File: src/rtl/switch_input_port.sv
`default_nettype none
// ============================================================================
// Module      : switch_input_port
// Description : Turns the raw switch bank and load pushbutton into one-shot
//               data words for the datapath's external-input operand.
//               Switches and button are synchronized, the button is
//               debounced, and each debounced press captures the switch word.
//               The word is held under a valid/ready handshake until the
//               datapath consumes it.
// Ports       : clk        - system clock (divided domain), rising edge
//               rst        - synchronous, active-low reset
//               sw_in      - raw asynchronous switch bank [DATA_W]
//               load_btn   - raw asynchronous load pushbutton, active-high
//               data_ready - consumer accepts data_out this cycle
//               data_out   - captured switch word, stable while data_valid
//               data_valid - data_out holds an unconsumed word
//               btn_level  - debounced button level
//               overrun    - sticky, a press was dropped while a word pended
// Options     : SWITCH_AUTO_LOAD_EN - a settled change of the switch word
//               also triggers a capture, exactly like a button press.
// Revision    : 1.0 - initial release
// ============================================================================
module switch_input_port #(
    parameter int DATA_W          = 8,
    parameter int SYNC_STAGES     = 2,
    parameter int DEBOUNCE_CYCLES = 16
) (
    input  logic              clk,
    input  logic              rst,
    input  logic [DATA_W-1:0] sw_in,
    input  logic              load_btn,
    input  logic              data_ready,
    output logic [DATA_W-1:0] data_out,
    output logic              data_valid,
    output logic              btn_level,
    output logic              overrun
);

    localparam int                 c_CNT_W   = $clog2(DEBOUNCE_CYCLES);
    localparam logic [c_CNT_W-1:0] c_CNT_MAX = c_CNT_W'(DEBOUNCE_CYCLES - 1);

    typedef enum logic [0:0] {
        IDLE    = 1'b0,
        PENDING = 1'b1
    } state_t;

    // ------------------------------------------------------------------
    // Input synchronizers (index 0 is the first stage)
    // ------------------------------------------------------------------
    logic [SYNC_STAGES-1:0][DATA_W-1:0] r_sw_sync;
    logic [SYNC_STAGES-1:0]             r_btn_sync;
    logic [DATA_W-1:0]                  w_sw_sync;
    logic                               w_btn_sync;

    always_ff @(posedge clk) begin
        if (!rst) begin
            r_sw_sync  <= '0;
            r_btn_sync <= '0;
        end else begin
            r_sw_sync  <= {r_sw_sync[SYNC_STAGES-2:0], sw_in};
            r_btn_sync <= {r_btn_sync[SYNC_STAGES-2:0], load_btn};
        end
    end

    assign w_sw_sync  = r_sw_sync[SYNC_STAGES-1];
    assign w_btn_sync = r_btn_sync[SYNC_STAGES-1];

    // ------------------------------------------------------------------
    // Button debounce: the counter only runs while the synchronized level
    // disagrees with the debounced level, so any return to agreement
    // restarts it.
    // ------------------------------------------------------------------
    logic [c_CNT_W-1:0] r_btn_cnt;
    logic               r_btn_level;
    logic               w_btn_settle;
    logic               w_press;

    // The press is flagged on the same edge btn_level rises, so the capture
    // lands together with the level change.
    assign w_btn_settle = (w_btn_sync != r_btn_level) && (r_btn_cnt == c_CNT_MAX);
    assign w_press      = w_btn_settle && w_btn_sync;

    always_ff @(posedge clk) begin
        if (!rst) begin
            r_btn_cnt   <= '0;
            r_btn_level <= 1'b0;
        end else if (w_btn_sync == r_btn_level) begin
            r_btn_cnt   <= '0;
        end else if (r_btn_cnt == c_CNT_MAX) begin
            r_btn_level <= w_btn_sync;
            r_btn_cnt   <= '0;
        end else begin
            r_btn_cnt   <= r_btn_cnt + 1'b1;
        end
    end

    // ------------------------------------------------------------------
    // Capture event source
    // ------------------------------------------------------------------
    logic w_event;

`ifdef SWITCH_AUTO_LOAD_EN
    // Switch-word tracker. A word must stay identical for the full debounce
    // window; any movement, even to another non-tracked value, restarts the
    // count with the moved-to cycle counted as the first.
    logic [DATA_W-1:0]  r_sw_level;
    logic [DATA_W-1:0]  r_sw_prev;
    logic [c_CNT_W-1:0] r_sw_cnt;
    logic               w_sw_diff;
    logic               w_sw_moved;
    logic               w_auto;

    assign w_sw_diff  = (w_sw_sync != r_sw_level);
    assign w_sw_moved = (w_sw_sync != r_sw_prev);
    assign w_auto     = w_sw_diff && !w_sw_moved && (r_sw_cnt == c_CNT_MAX);

    always_ff @(posedge clk) begin
        if (!rst) begin
            r_sw_level <= '0;
            r_sw_prev  <= '0;
            r_sw_cnt   <= '0;
        end else begin
            r_sw_prev <= w_sw_sync;
            if (!w_sw_diff) begin
                r_sw_cnt   <= '0;
            end else if (w_sw_moved) begin
                r_sw_cnt   <= c_CNT_W'(1);
            end else if (r_sw_cnt == c_CNT_MAX) begin
                r_sw_level <= w_sw_sync;
                r_sw_cnt   <= '0;
            end else begin
                r_sw_cnt   <= r_sw_cnt + 1'b1;
            end
        end
    end

    // Coincident press and auto event collapse into one capture.
    assign w_event = w_press | w_auto;
`else
    assign w_event = w_press;
`endif

    // ------------------------------------------------------------------
    // Capture / handshake FSM
    // ------------------------------------------------------------------
    state_t            r_state;
    state_t            w_state_nxt;
    logic [DATA_W-1:0] r_data;
    logic [DATA_W-1:0] w_data_nxt;
    logic              r_valid;
    logic              w_valid_nxt;
    logic              r_overrun;
    logic              w_overrun_nxt;
    logic              w_handshake;

    assign w_handshake = r_valid && data_ready;

    always_comb begin
        w_state_nxt   = r_state;
        w_data_nxt    = r_data;
        w_valid_nxt   = r_valid;
        w_overrun_nxt = r_overrun;
        case (r_state)
            IDLE: begin
                if (w_event) begin
                    w_data_nxt  = w_sw_sync;
                    w_valid_nxt = 1'b1;
                    w_state_nxt = PENDING;
                end
            end
            PENDING: begin
                if (w_handshake) begin
                    // A press on the consuming cycle refills the slot
                    // directly, so nothing is lost and no overrun occurs.
                    if (w_event) begin
                        w_data_nxt  = w_sw_sync;
                    end else begin
                        w_valid_nxt = 1'b0;
                        w_state_nxt = IDLE;
                    end
                end else if (w_event) begin
                    w_overrun_nxt = 1'b1;
                end
            end
            default: begin
                w_state_nxt = IDLE;
                w_valid_nxt = 1'b0;
            end
        endcase
    end

    always_ff @(posedge clk) begin
        if (!rst) begin
            r_state   <= IDLE;
            r_data    <= '0;
            r_valid   <= 1'b0;
            r_overrun <= 1'b0;
        end else begin
            r_state   <= w_state_nxt;
            r_data    <= w_data_nxt;
            r_valid   <= w_valid_nxt;
            r_overrun <= w_overrun_nxt;
        end
    end

    assign data_out   = r_data;
    assign data_valid = r_valid;
    assign btn_level  = r_btn_level;
    assign overrun    = r_overrun;

endmodule
`default_nettype wire

File: config.mk
export PLATFORM = ihp-sg13g2
export DESIGN_NAME = switch_input_port
export DESIGN_NICKNAME = d
export VERILOG_FILES = /design/src/rtl/switch_input_port.sv
export SDC_FILE = /design/constraint.sdc
export NUM_CORES = 1
export LEC_CHECK = 0
export ABC_AREA = 1
export BUFFER_PORTS_ARGS = -buffer_cell sg13g2_buf_4
export CAP_MARGIN = 20
export CORE_MARGIN = 17
export CORE_UTILIZATION = 47
export CTS_BUF_LIST = sg13g2_buf_16
export CTS_CLUSTER_DIAMETER = 100
export DETAILED_ROUTE_END_ITERATION = 7
export PLACE_DENSITY = 0.69
export SYNTH_ARGS = -nofsm -noshare
export SYNTH_HDL_FRONTEND = slang
export SYNTH_SLANG_ARGS = --single-unit
File: constraint.sdc
create_clock -name clk -period 2.1 [get_ports clk]
set_input_delay 0.315 -clock clk [delete_from_list [all_inputs] [get_ports clk]]
set_output_delay 0.315 -clock clk [all_outputs]
set_load 0.02 [all_outputs]
# == Word level (Yosys, flattened, before mapping) ==
# Index checks and enable logic that the tools add are counted.
# totals
word_cells,37
regBits,34
output_inout_bits,11
inputBits,12
# classes
reduce_logical,7
n_mux,10
bitwise,4
addsub,1
eq_ne,6
# op_table
cell,n
8-bit two-way mux,2
8-bit case mux with 2 select lines,1
3-bit AND reduction,2
1-bit two-way mux,5
"4-bit by 1-bit adder with 4-bit output, second input constant",1
"4-bit equality test, second input constant",1
"2-bit != test, second input constant",2
1-bit NOT,4
1-bit case mux with 2 select lines,2
1-bit logical AND,3
3-bit OR reduction,1
"2-bit by 1-bit != test with 1-bit output, second input constant",1
2-bit AND reduction,1
1-bit equality test,1
1-bit != test,1

# == Depth between registers and ports, before layout ==
# Gate-level depths: netlist of the first run.
# depth
depth_word,6
depth_mapped,6
depth_no_buf,6

# == Worst setup path after synthesis of the first run ==
# Ideal clock, no wire load.
# synth_timing
kind,input -> register
start,input port data_ready
end,register r_data[4] (netlist: data_out[4])
required_time_ns,1.981
path_slack_ns,1.222
stages,6
arrival_ns,0.759
n_path_buf,1
setup_ns,0.119
cell_sequence,nand2_1 > nand2_1 > buf_1 > nand4_1 > nand2_1 > nor2_2
# synth_via
elab_chain_len,2
# synth_lines
element,line_no,text
start: declaration,32,"input logic data_ready,"
1-bit logical AND,156,assign w_handshake = r_valid && data_ready;
2-bit by 1-bit != test with 1-bit output (no line),--,
end signal: assignment,200,r_data <= w_data_nxt;
end: declaration,148,logic [DATA_W-1:0] r_data;
# Every way passes these cells.
# A chain may end at the register's enable or synchronous reset.

# == Final worst setup path of the first run ==
# layout_timing
start,register r_btn_cnt[0]
end,register r_data[6] (netlist: data_out[6])
# layout_via
elab_chain_len,6
# layout_lines
element,line_no,text
start: declaration,73,logic [c_CNT_W-1:0] r_btn_cnt;
start signal: assignment,93,r_btn_cnt <= r_btn_cnt + 1'b1;
4-bit equality test *,80,assign w_btn_settle = (w_btn_sync != r_btn_level) && (r_btn_cnt == c_CNT_MAX);
1-bit logical AND *,80,
1-bit logical AND *,81,assign w_press = w_btn_settle && w_btn_sync;
8-bit two-way mux *,--,
8-bit two-way mux,--,
8-bit case mux with 2 select lines *,--,
# Mark *: on every way between the ends. The rest lies on a longest branch, timed or not. The select of a mux whose other input is x is not followed.

==> out/metrics.cfg, run 1 <==
[detailed_routing]
vias_per_cell = 4.39
dr_wl_metal3_um = 1410
wirelength_um = 3460
drc = 0
dr_total_vias = 983
wl_per_cell_um = 15.4
drt_iter0_markers = 51
wl_metal4_um = 17
first_pass_iters = 4
wl_metal2_um = 2030
top_layer = Metal4
drtAntennaViolNets = 0

[layout]
nets = 232
final_core_util = 0.680
drive_gt1_frac = 0.196
diodes = 0
mostFrequentLayoutCells = inv_1 (41), dfrbpq_1 (34), tiehi (34), nand2_1 (29), buf_4 (22)
syn_to_final_growth_pct = 38.8
mostFrequentLayoutCell = inv_1

[clocking]
cts_inserted_buffers = 9
cts.sinks = 34
cts_resized = 0
cts_tree = built
clk_latency_ns = 0.16
postCtsSetupRepairBufs = 0
clk_path_buf_depth = 2
clk_pin_slew_ns = 0.02
cts.root.buffer_cell = buf_16
ctsHoldBuffers = 0
htreeDepth = 3

[setup_path]
criticalPathCategory = reg2reg
end_kind = flip-flop
cp_cell_sequence = nand2_2 > nor3_2 > buf_1 > nand4_1 > nand2_1 > nor2_2
critPathMaxStageDelay_ns = 0.20
r2r-end = data_out[6]
worstSetupStartpointType = flip-flop
cp_max_fo = 8
slowest_stage = dfrbpq_1
cp.required_ns = 2.14
rrSetupSlack_ns = 1.09
r2r_cells = 6
r2r_start = r_btn_cnt[0]
arrival_ns = 1.05
critical_path.startpoint = r_btn_cnt[0]

[floorplanning]
dieArea_mm2 = 0.0117
die_width_um = 108
io_pins = 23
taps = 0
die_y_um = 108
core-area_mm2 = 0.00527
initial_core_util = 0.490
rows = 19

[synthesis]
seq_area_frac_synth = 0.644
synth_warnings = 1
ys_ff_latch = 34
ys_types = 19
synthCells = 153
syn_area_per_cell_um2 = 16.9
synth_area_mm2 = 0.00259

[run]
maxCapViolCount = 0

[sta]
slew_violations = 0
rsz0062_at_grt = false
hold_violations = 0
fmax_mhz = 990
tightest_slew_ns = 0.191
drv_fanout = 0
maxSlewHeadroom = 0.924
fin_skew_ns = 0.00397
setup_tns_ns = 0
fin_crit_ns = 1.01
setup_viol = 0
fin_crit_sh = 0.481

[status]
outcome = finished, final reports clean

[global_route]
grt_max_degree = 9
antenna_found_initial = 0
grt_usage = 0.0474
grt_pass1_wl_um = 6100
overflow = 0
first_global_vias = 1080

[hold_path]
hold_start = r_sw_sync[0]
holdPathStages = 2
whs_endpoint = w_sw_sync[0]
hold_path.class = reg2reg

[place]
io_buffers = 22
dp_hpwl_um = 2670
place_congestion = 0.479

[power]
peakVddDrop_mv = 3.29
power_leakage_uw = 0.133
p_total_uw = 1790
powerDensity_mw_per_mm2 = 499

logic make-up after synthesis:
logic type / count (synthesis) / share of synthesized area
other: 1 / 0.00281
buffers and inverters: 41 / 0.0919
flip-flops: 34 / 0.644
AO/OA/AOI/OAI: 6 / 0.0211
AND/OR/NAND/NOR: 70 / 0.234
XOR/XNOR: 1 / 0.00561
where the power goes:
| part | internal, uW | switching (uW) |
|---|---|---|
| sequential | 895 | 2.69 |
| combinational | 16.3 | 22.3 |
| clock | 629 | 226 |
Yosys cell counts:
library cell | count | share of area
inv_1 | 35 | 0.074
dfrbpq_1 | 34 | 0.64
nand2_1 | 29 | 0.081
nor2_1 | 12 | 0.034
nor2_2 | 10 | 0.042
nand4_1 | 8 | 0.034
a21oi_1 | 4 | 0.014
buf_1 | 4 | 0.011
nand3_1 | 4 | 0.014
buf_2 | 2 | 0.0070
nand2b_1 | 2 | 0.0070
o21ai_1 | 2 | 0.0070
nand2_2 | 1 | 0.0042
nor2b_1 | 1 | 0.0035
nor2b_2 | 1 | 0.0049
nor3_1 | 1 | 0.0035
nor3_2 | 1 | 0.0063
tiehi | 1 | 0.0028
xnor2_1 | 1 | 0.0056
cell type report:
cell class / instances / area, um2
fillers: 245 / 1690
flip-flops and latches: 34 / 1670
multi-input cells: 77 / 675
clock buffers: 9 / 408
repair buffers: 29 / 370
tie cells: 34 / 247
inverters: 35 / 191
clock inverters: 6 / 32.7
per-layer routing:
| metal | global-route usage | vias up |
|---|---|---|
| Metal3 | 0.0683 | 6 |
| Metal5 | 0 | - |
| Metal2 | 0.130 | 391 |
| Metal4 | 0 | 0 |
| Metal1 | - | 586 |
worst max-delay path, delay by kind of cell, from the launching register on:
| family | cells | cell delay, ns |
|---|---|---|
| DFF | 1 | 0.20 |
| and+or+nand+nor | 5 | 0.49 |
| buffers and inverters | 1 | 0.19 |
worst max path at each step:
stage	end	slack, ns
after floorplan	data_out[4]	1.22
after global placement	r_btn_cnt[3]	1.06
after detailed placement	r_btn_cnt[3]	1.03
after CTS	data_out[6]	1.10
after global routing	data_out[7]	0.95
final	data_out[6]	1.09
flip-flops by register name, indices dropped and copies added, names as in the netlist:
| signal | flops |
|---|---|
| r_btn_cnt | 4 |
| btn_level | 1 |
| data_valid | 1 |
| r_sw_sync | 8 |
| w_sw_sync | 8 |
| r_btn_sync | 2 |
| data_out | 8 |
| r_state | 1 |
| overrun | 1 |
through the flow:
stage | setup slack (ns) | std cells | cell area [um2] | hold slack (ns)
after floorplan | 1.22 | 186 | 2830 | 0.241
after global placement | 1.06 | 209 | 3150 | 0.244
after detailed placement | 1.03 | 209 | 3150 | 0.246
after CTS | 1.10 | 224 | 3590 | 0.249
after global routing | 0.946 | 224 | 3590 | 0.258
final | 1.09 | 224 | 3590 | 0.251
Power figures use the tool's default switching activity.
==> inputs of run 2 (changes only) <==
--- a/config.mk
+++ b/config.mk
@@ -5,7 +5,7 @@
 export SDC_FILE = /design/constraint.sdc
 export NUM_CORES = 1
 export LEC_CHECK = 0
-export ABC_AREA = 1
+export ABC_AREA = 0
 export BUFFER_PORTS_ARGS = -buffer_cell sg13g2_buf_4
 export CAP_MARGIN = 20
 export CORE_MARGIN = 17
@@ -13,7 +13,7 @@
 export CTS_BUF_LIST = sg13g2_buf_16
 export CTS_CLUSTER_DIAMETER = 100
 export DETAILED_ROUTE_END_ITERATION = 7
-export PLACE_DENSITY = 0.69
+export PLACE_DENSITY = 0.73
 export SYNTH_ARGS = -nofsm -noshare
 export SYNTH_HDL_FRONTEND = slang
 export SYNTH_SLANG_ARGS = --single-unit
==> constraint.sdc (replaced) <==
create_clock -name clk -period 0.8 [get_ports clk]
set_input_delay 0.12 -clock clk [delete_from_list [all_inputs] [get_ports clk]]
set_output_delay 0.12 -clock clk [all_outputs]
set_load 0.02 [all_outputs]
==> run 2 against run 1 <==
The flow now finishes with violations (setup timing). Synthesized cell count decreased by 29%. Final cell count decreased by 13%. Setup slack got worse by 1.2 ns. Via count decreased by 13%. Count of clock-buffer cells in the layout unchanged. Combinational power increased to 2.6 times the previous value. Critical path type unchanged.
==> out/metrics.cfg, run 2 <==
[layout]
syn_to_final_growth_pct = 47.3
diodes = 0  ; unchanged
drive_gt1_frac = 0.205  ; +0.00870
design_area_mm2 = 0.00357  ; -0.40%
final_core_util = 0.735  ; +0.0541
nets = 203  ; -13%
mostFrequentLayoutCells = and2_1 (35), tiehi (34), dfrbpq_1 (32), buf_4 (22), buf_1 (17)
mostFrequentLayoutCell = and2_1

[run]
maxCapViolCount = 0  ; unchanged

[detailed_routing]
dr_wl_metal3_um = 1310  ; -7.3%
wirelength_um = 3220  ; -6.9%
vias_per_cell = 4.38  ; about the same
wl_metal4_um = 42  ; +150%
wl_metal2_um = 1870  ; -7.9%
dr_total_vias = 855  ; -13%
wl_per_cell_um = 16.5  ; +6.9%
drtAntennaViolNets = 0  ; unchanged
drt_iter0_markers = 39  ; -24%
first_pass_iters = 4  ; unchanged
drc = 0  ; unchanged

[setup_path]
cp_max_fo = 8  ; unchanged
critical_path.startpoint = r_btn_cnt[1]
criticalPathCategory = reg2reg
rrSetupSlack_ns = -0.09  ; -1.18 ns
end_kind = flip-flop
arrival_ns = 0.92  ; -0.13 ns
worstSetupStartpointType = flip-flop
r2r_start = r_btn_cnt[1]
cp.required_ns = 0.83  ; -1.31 ns

[place]
dp_hpwl_um = 2490  ; -6.5%
io_buffers = 22  ; unchanged
place_congestion = 0.475  ; -0.75%
preCtsSetupSlack_ns = -0.0957  ; -1.12 ns
place_area_mm2 = 0.00312  ; -0.75%

[synthesis]
synth_flop_cell = dfrbpq_1
yosys-top-cells-area = dfrbpq_1 (69%), and2_1 (13%), mux2_1 (6.0%), buf_1 (1.2%), nor2_1 (1.2%)
synthXorXnorAreaFrac = 0.0180  ; +0.0123
synth_area_mm2 = 0.00243  ; -6.2%
syn_area_per_cell_um2 = 22.5  ; +33%
ys_types = 21  ; +2
synth_area_leader_cell = dfrbpq_1
seq_area_frac_synth = 0.687  ; +0.0424
yosysTopAreaCellShare = 0.687  ; +0.0424
synthCells = 108  ; -29%
synth_warnings = 1  ; unchanged
synthSimpleGateAreaFrac = 0.188  ; -0.0467
ys_ff_latch = 34  ; unchanged
synth_compound_area_frac = 0.0202  ; -0.000858
synth_comb_area_leader = simple AND/OR/NAND/NOR gates
synthMuxAreaShare = 0.0681  ; +0.0681
yosysMostFrequentCell = and2_1
synth_top_cells_by_count = and2_1 (35), dfrbpq_1 (34), mux2_1 (8)

[sta]
drv_fanout = 0  ; unchanged
holdWs_ns = 0.120  ; -0.132 ns
fin_crit_ns = 0.891  ; -0.119 ns
final.setup.worst_slack_ns = -0.0910  ; -1.18 ns
rsz0062_at_grt = true
maxSlewHeadroom = 0.921  ; -0.00291
slew_violations = 0  ; unchanged
tightest_slew_ns = 0.198  ; +0.00730 ns
setup_viol = 11  ; +11
hold_violations = 0  ; unchanged
fin_crit_sh = 1.11  ; +0.633
fin_skew_ns = 0.00164  ; -0.00233 ns
fmax_mhz = 1120  ; +13%

[clocking]
cts.sinks = 34  ; unchanged
cts_inserted_buffers = 9  ; unchanged
clk_latency_ns = 0.15  ; about the same
clk_pin_slew_ns = 0.02  ; about the same
clk_path_buf_depth = 2  ; unchanged
cts_tree = built
cts.root.buffer_cell = buf_16
ctsHoldBuffers = 0  ; unchanged
htreeDepth = 3  ; unchanged

[status]
violations = setup timing
outcome = finished with violations

[hold_path]
hold_start = sw_in[6]
hold_path.class = in2reg

[floorplanning]
io_pins = 23  ; unchanged
initial_core_util = 0.499  ; +0.00831
die_y_um = 106  ; -2.2%
dieArea_mm2 = 0.0112  ; -4.3%
core-area_mm2 = 0.00487  ; -7.7%
taps = 0  ; unchanged
die_width_um = 106  ; -2.2%
rows = 18  ; -1

[global_route]
grt_pass1_wl_um = 5590  ; -8.4%
grt_max_degree = 9  ; unchanged
first_global_vias = 962  ; -11%
antenna_found_initial = 0  ; unchanged
grt_usage = 0.0466  ; -0.000837
overflow = 0  ; unchanged

[power]
peakVddDrop_mv = 9.97  ; +200%
p_seq_frac = 0.503  ; +0.002
p_sw_frac = 0.133  ; -0.00670
p_total_uw = 4680  ; +160%
p_switching_uw = 623  ; +150%
pwr-share-comb = 0.021  ; about the same
power_leakage_uw = 0.108  ; -19%
clkPwrFrac = 0.475  ; -0.002
powerDensity_mw_per_mm2 = 1310  ; +160%
p_int_uw = 4050  ; +160%

==> run 2: layout make-up <==
type                    count  area, um2
flip-flops and latches     34       1670
inverters                   2       10.9
tie cells                  34        247
fillers                   219       1290
clock inverters             6       32.7
clock buffers               9        408
multi-input cells          67        713
repair buffers             43        494
==> run 2: metal layers <==
layer,share of wire,global-route usage,vias to the layer above
Metal1,-,-,511
Metal2,0.58,0.121,332
Metal3,0.41,0.0705,12
Metal4,0.013,0.000437,0
Metal5,0,0,-
==> run 2: path summary, 6_finish.rpt <==
| kind | end | cells past startpoint |
|---|---|---|
| max | data_out[5] | 5 |
| min | r_sw_sync[6] | 2 |
| max reg2reg | data_out[5] | 5 |
| min reg2reg | w_sw_sync[1] | 1 |
==> run 2: through the flow <==
step	instances	TNS [ns]
2_1_floorplan	141	-1.37
3_3_place_gp	179	-0.478
3_5_place_dp	179	-0.752
4_1_cts	194	-0.729
5_1_grt	195	-1.11
6_report	195	-0.758
==> run 2: timing repair <==
item                       4_1_cts  5_1_grt
pin swaps                        1        2
setup endpoints to repair       11       13
setup buffers                    0        1
gates resized for setup          0        1
==> run 2: power groups by stage <==
stage	registers, uW	logic, uW	clock network (uW)
2_1_floorplan	2370	51.9	0
5_1_grt	2360	115	2330
4_1_cts	2350	98.6	2260
6_report	2350	99.7	2220
3_5_place_dp	2370	98.0	0
3_3_place_gp	2370	94.6	0
==> run 2: critical path, cell delays in order, from the launching register on <==
cell	delay (ns)
dfrbpq_1	0.18
nand4_1	0.13
nand2b_1	0.13
nor2_2	0.08
buf_8	0.10
mux2_1	0.16
==> run 2: cells by family (layout without fill, tap and decap cells) <==
kind of cell / Yosys count / in the layout
muxes: 9 / 9
DFF: 34 / 34
AOI/OAI and AO/OA: 5 / 5
xor gates and xnor gates: 3 / 3
and+or+nand+nor: 50 / 50
buffers and inverters: 6 / 60
other: 1 / 34
==> inputs of run 3 (changes only) <==
--- a/config.mk
+++ b/config.mk
@@ -13,7 +13,7 @@
 export CTS_BUF_LIST = sg13g2_buf_16
 export CTS_CLUSTER_DIAMETER = 100
 export DETAILED_ROUTE_END_ITERATION = 7
-export PLACE_DENSITY = 0.73
+export PLACE_DENSITY = 0.85
 export SYNTH_ARGS = -nofsm -noshare
 export SYNTH_HDL_FRONTEND = slang
 export SYNTH_SLANG_ARGS = --single-unit
==> run 3 against run 2 <==
The run still ends with setup timing unresolved. Final cell count decreased by 1.0%. Clock skew increased by 0.00073 ns. Sequential share of layout area about the same. Setup slack worse by 0.040 ns. Worst hold slack lost 0.0048 ns. Power rose by 0.71%. Critical endpoint is now data_out[6]. Highest routed layer unchanged.
==> out/metrics.cfg, run 3 (synthesized netlist as in run 2, its figures left out) <==
[detailed_routing]
drt_iter0_markers = 32  ; -18%
wirelength_um = 3570  ; +11%
dr_total_vias = 888  ; +3.9%
drc = 0  ; unchanged
first_pass_iters = 4  ; unchanged
drtAntennaViolNets = 0  ; unchanged
vias_per_cell = 4.60  ; +4.9%
wl_per_cell_um = 18.5  ; +12%

[sta]
hold_violations = 0  ; unchanged
fin_crit_sh = 1.16  ; +0.0494
fmax_mhz = 1070  ; -4.3%
maxSlewHeadroom = 0.917  ; -0.00386
fin_skew_ns = 0.00237  ; +0.000727 ns
fin_crit_ns = 0.931  ; +0.0396 ns
tightest_slew_ns = 0.208  ; +0.00967 ns
setup_viol = 12  ; +1
final.setup.worst_slack_ns = -0.131  ; -0.0396 ns
drv_fanout = 0  ; unchanged
slew_violations = 0  ; unchanged
rsz0062_at_grt = true

[global_route]
grt_pass1_wl_um = 6020  ; +7.7%
grt_usage = 0.0515  ; +0.00492
first_global_vias = 1003  ; +4.3%
overflow = 0  ; unchanged
grt_max_degree = 9  ; unchanged
antenna_found_initial = 0  ; unchanged

[setup_path]
criticalPathCategory = reg2reg
worstSetupStartpointType = flip-flop
cp.required_ns = 0.84  ; about the same
arrival_ns = 0.97  ; +0.05 ns
end_kind = flip-flop
cp_max_fo = 8  ; unchanged

[clocking]
clk_latency_ns = 0.16  ; about the same
cts.sinks = 34  ; unchanged
htreeDepth = 3  ; unchanged
clk_path_buf_depth = 2  ; unchanged
cts_tree = built
cts_inserted_buffers = 9  ; unchanged
clk_pin_slew_ns = 0.02  ; about the same
cts.root.buffer_cell = buf_16
ctsHoldBuffers = 0  ; unchanged

[floorplanning]
io_pins = 23  ; unchanged
taps = 0  ; unchanged
initial_core_util = 0.499  ; unchanged
core-area_mm2 = 0.00487  ; unchanged
dieArea_mm2 = 0.0112  ; unchanged
rows = 18  ; unchanged
die_y_um = 106  ; unchanged
die_width_um = 106  ; unchanged

[place]
preCtsSetupSlack_ns = -0.0848  ; +0.0109 ns
place_congestion = 0.489  ; +2.9%
io_buffers = 22  ; unchanged
dp_hpwl_um = 2540  ; +1.9%
dp.cells = 176  ; -1.7%
place_area_mm2 = 0.00312  ; -0.23%

[layout]
diodes = 0  ; unchanged
nets = 200  ; -1.5%
final_core_util = 0.735  ; about the same
mostFrequentLayoutCell = and2_1
syn_to_final_growth_pct = 47.4  ; about the same
mostFrequentLayoutCells = and2_1 (35), tiehi (34), dfrbpq_1 (32), buf_4 (22), buf_1 (12)
final_cells = 193  ; -1.0%
drive_gt1_frac = 0.218  ; +0.0125
design_area_mm2 = 0.00358  ; about the same

[power]
peakVddDrop_mv = 10.5  ; +5.4%
powerDensity_mw_per_mm2 = 1320  ; +0.66%
power_leakage_uw = 0.114  ; +5.1%

[status]
violations = setup timing
outcome = finished with violations

[hold_path]
hold_path.class = in2reg

[run]
maxCapViolCount = 0  ; unchanged

run 3: cell types whose count changed in the layout (fill, tap and decap cells not counted):
cell | before | now
buf_1 | 17 | 12
buf_2 | 3 | 4
buf_8 | 1 | 2
inv_1 | 8 | 9
run 3: worst paths after layout:
kind | start | endpoint | slack, ns | cells past startpoint
max | r_btn_cnt[3] | data_out[6] | -0.13 | 5
min reg2reg | r_sw_sync[6] | w_sw_sync[6] | 0.26 | 1
min | load_btn | r_btn_sync[0] | 0.11 | 2
max reg2reg | r_btn_cnt[3] | data_out[6] | -0.13 | 5
run 3: area by class of cell:
cell class              instances  area [um2]
tie cells                      34         247
multi-input cells              67         713
clock inverters                 7        38.1
repair buffers                 40         490
fillers                       192        1290
flip-flops and latches         34        1670
inverters                       2        10.9
clock buffers                   9         408
run 3: metal layers:
metal   share of wire  wire length (um)  GRT usage
Metal5              0                 0          0
Metal4          0.049               174    0.00742
Metal3           0.38              1340     0.0742
Metal2           0.58              2050      0.132
run 3: metrics by stage:
step,setup TNS [ns],hold WS (ns),power [uW]
3_3_place_gp,-0.496,0.251,2460
4_1_cts,-1.07,0.109,4730
2_1_floorplan,-1.37,0.211,2420
3_5_place_dp,-0.726,0.251,2470
6_report,-1.28,0.115,4710
5_1_grt,-2.12,0.0985,4830
run 3: what timing repair did:
| action | CTS | global route |
|---|---|---|
| resized for setup | 0 | 3 |
| setup buffers | 0 | 1 |
| setup endpoints to repair | 11 | 16 |
| pin swaps | 0 | 3 |
| cloned | 0 | 0 |
run 3: worst max-delay path, stage by stage, from the launching register on:
cell,delay (ns)
dfrbpq_1,0.18
nand4_1,0.16
nand2b_1,0.15
nor2_2,0.08
buf_8,0.10
mux2_1,0.15
run 3: power by group:
group	total (uW)	internal, uW	switching [uW]
registers	2350	2350	5.78
logic	103	54.3	48.2
clock network	2250	1660	597
total	4710	4060	651
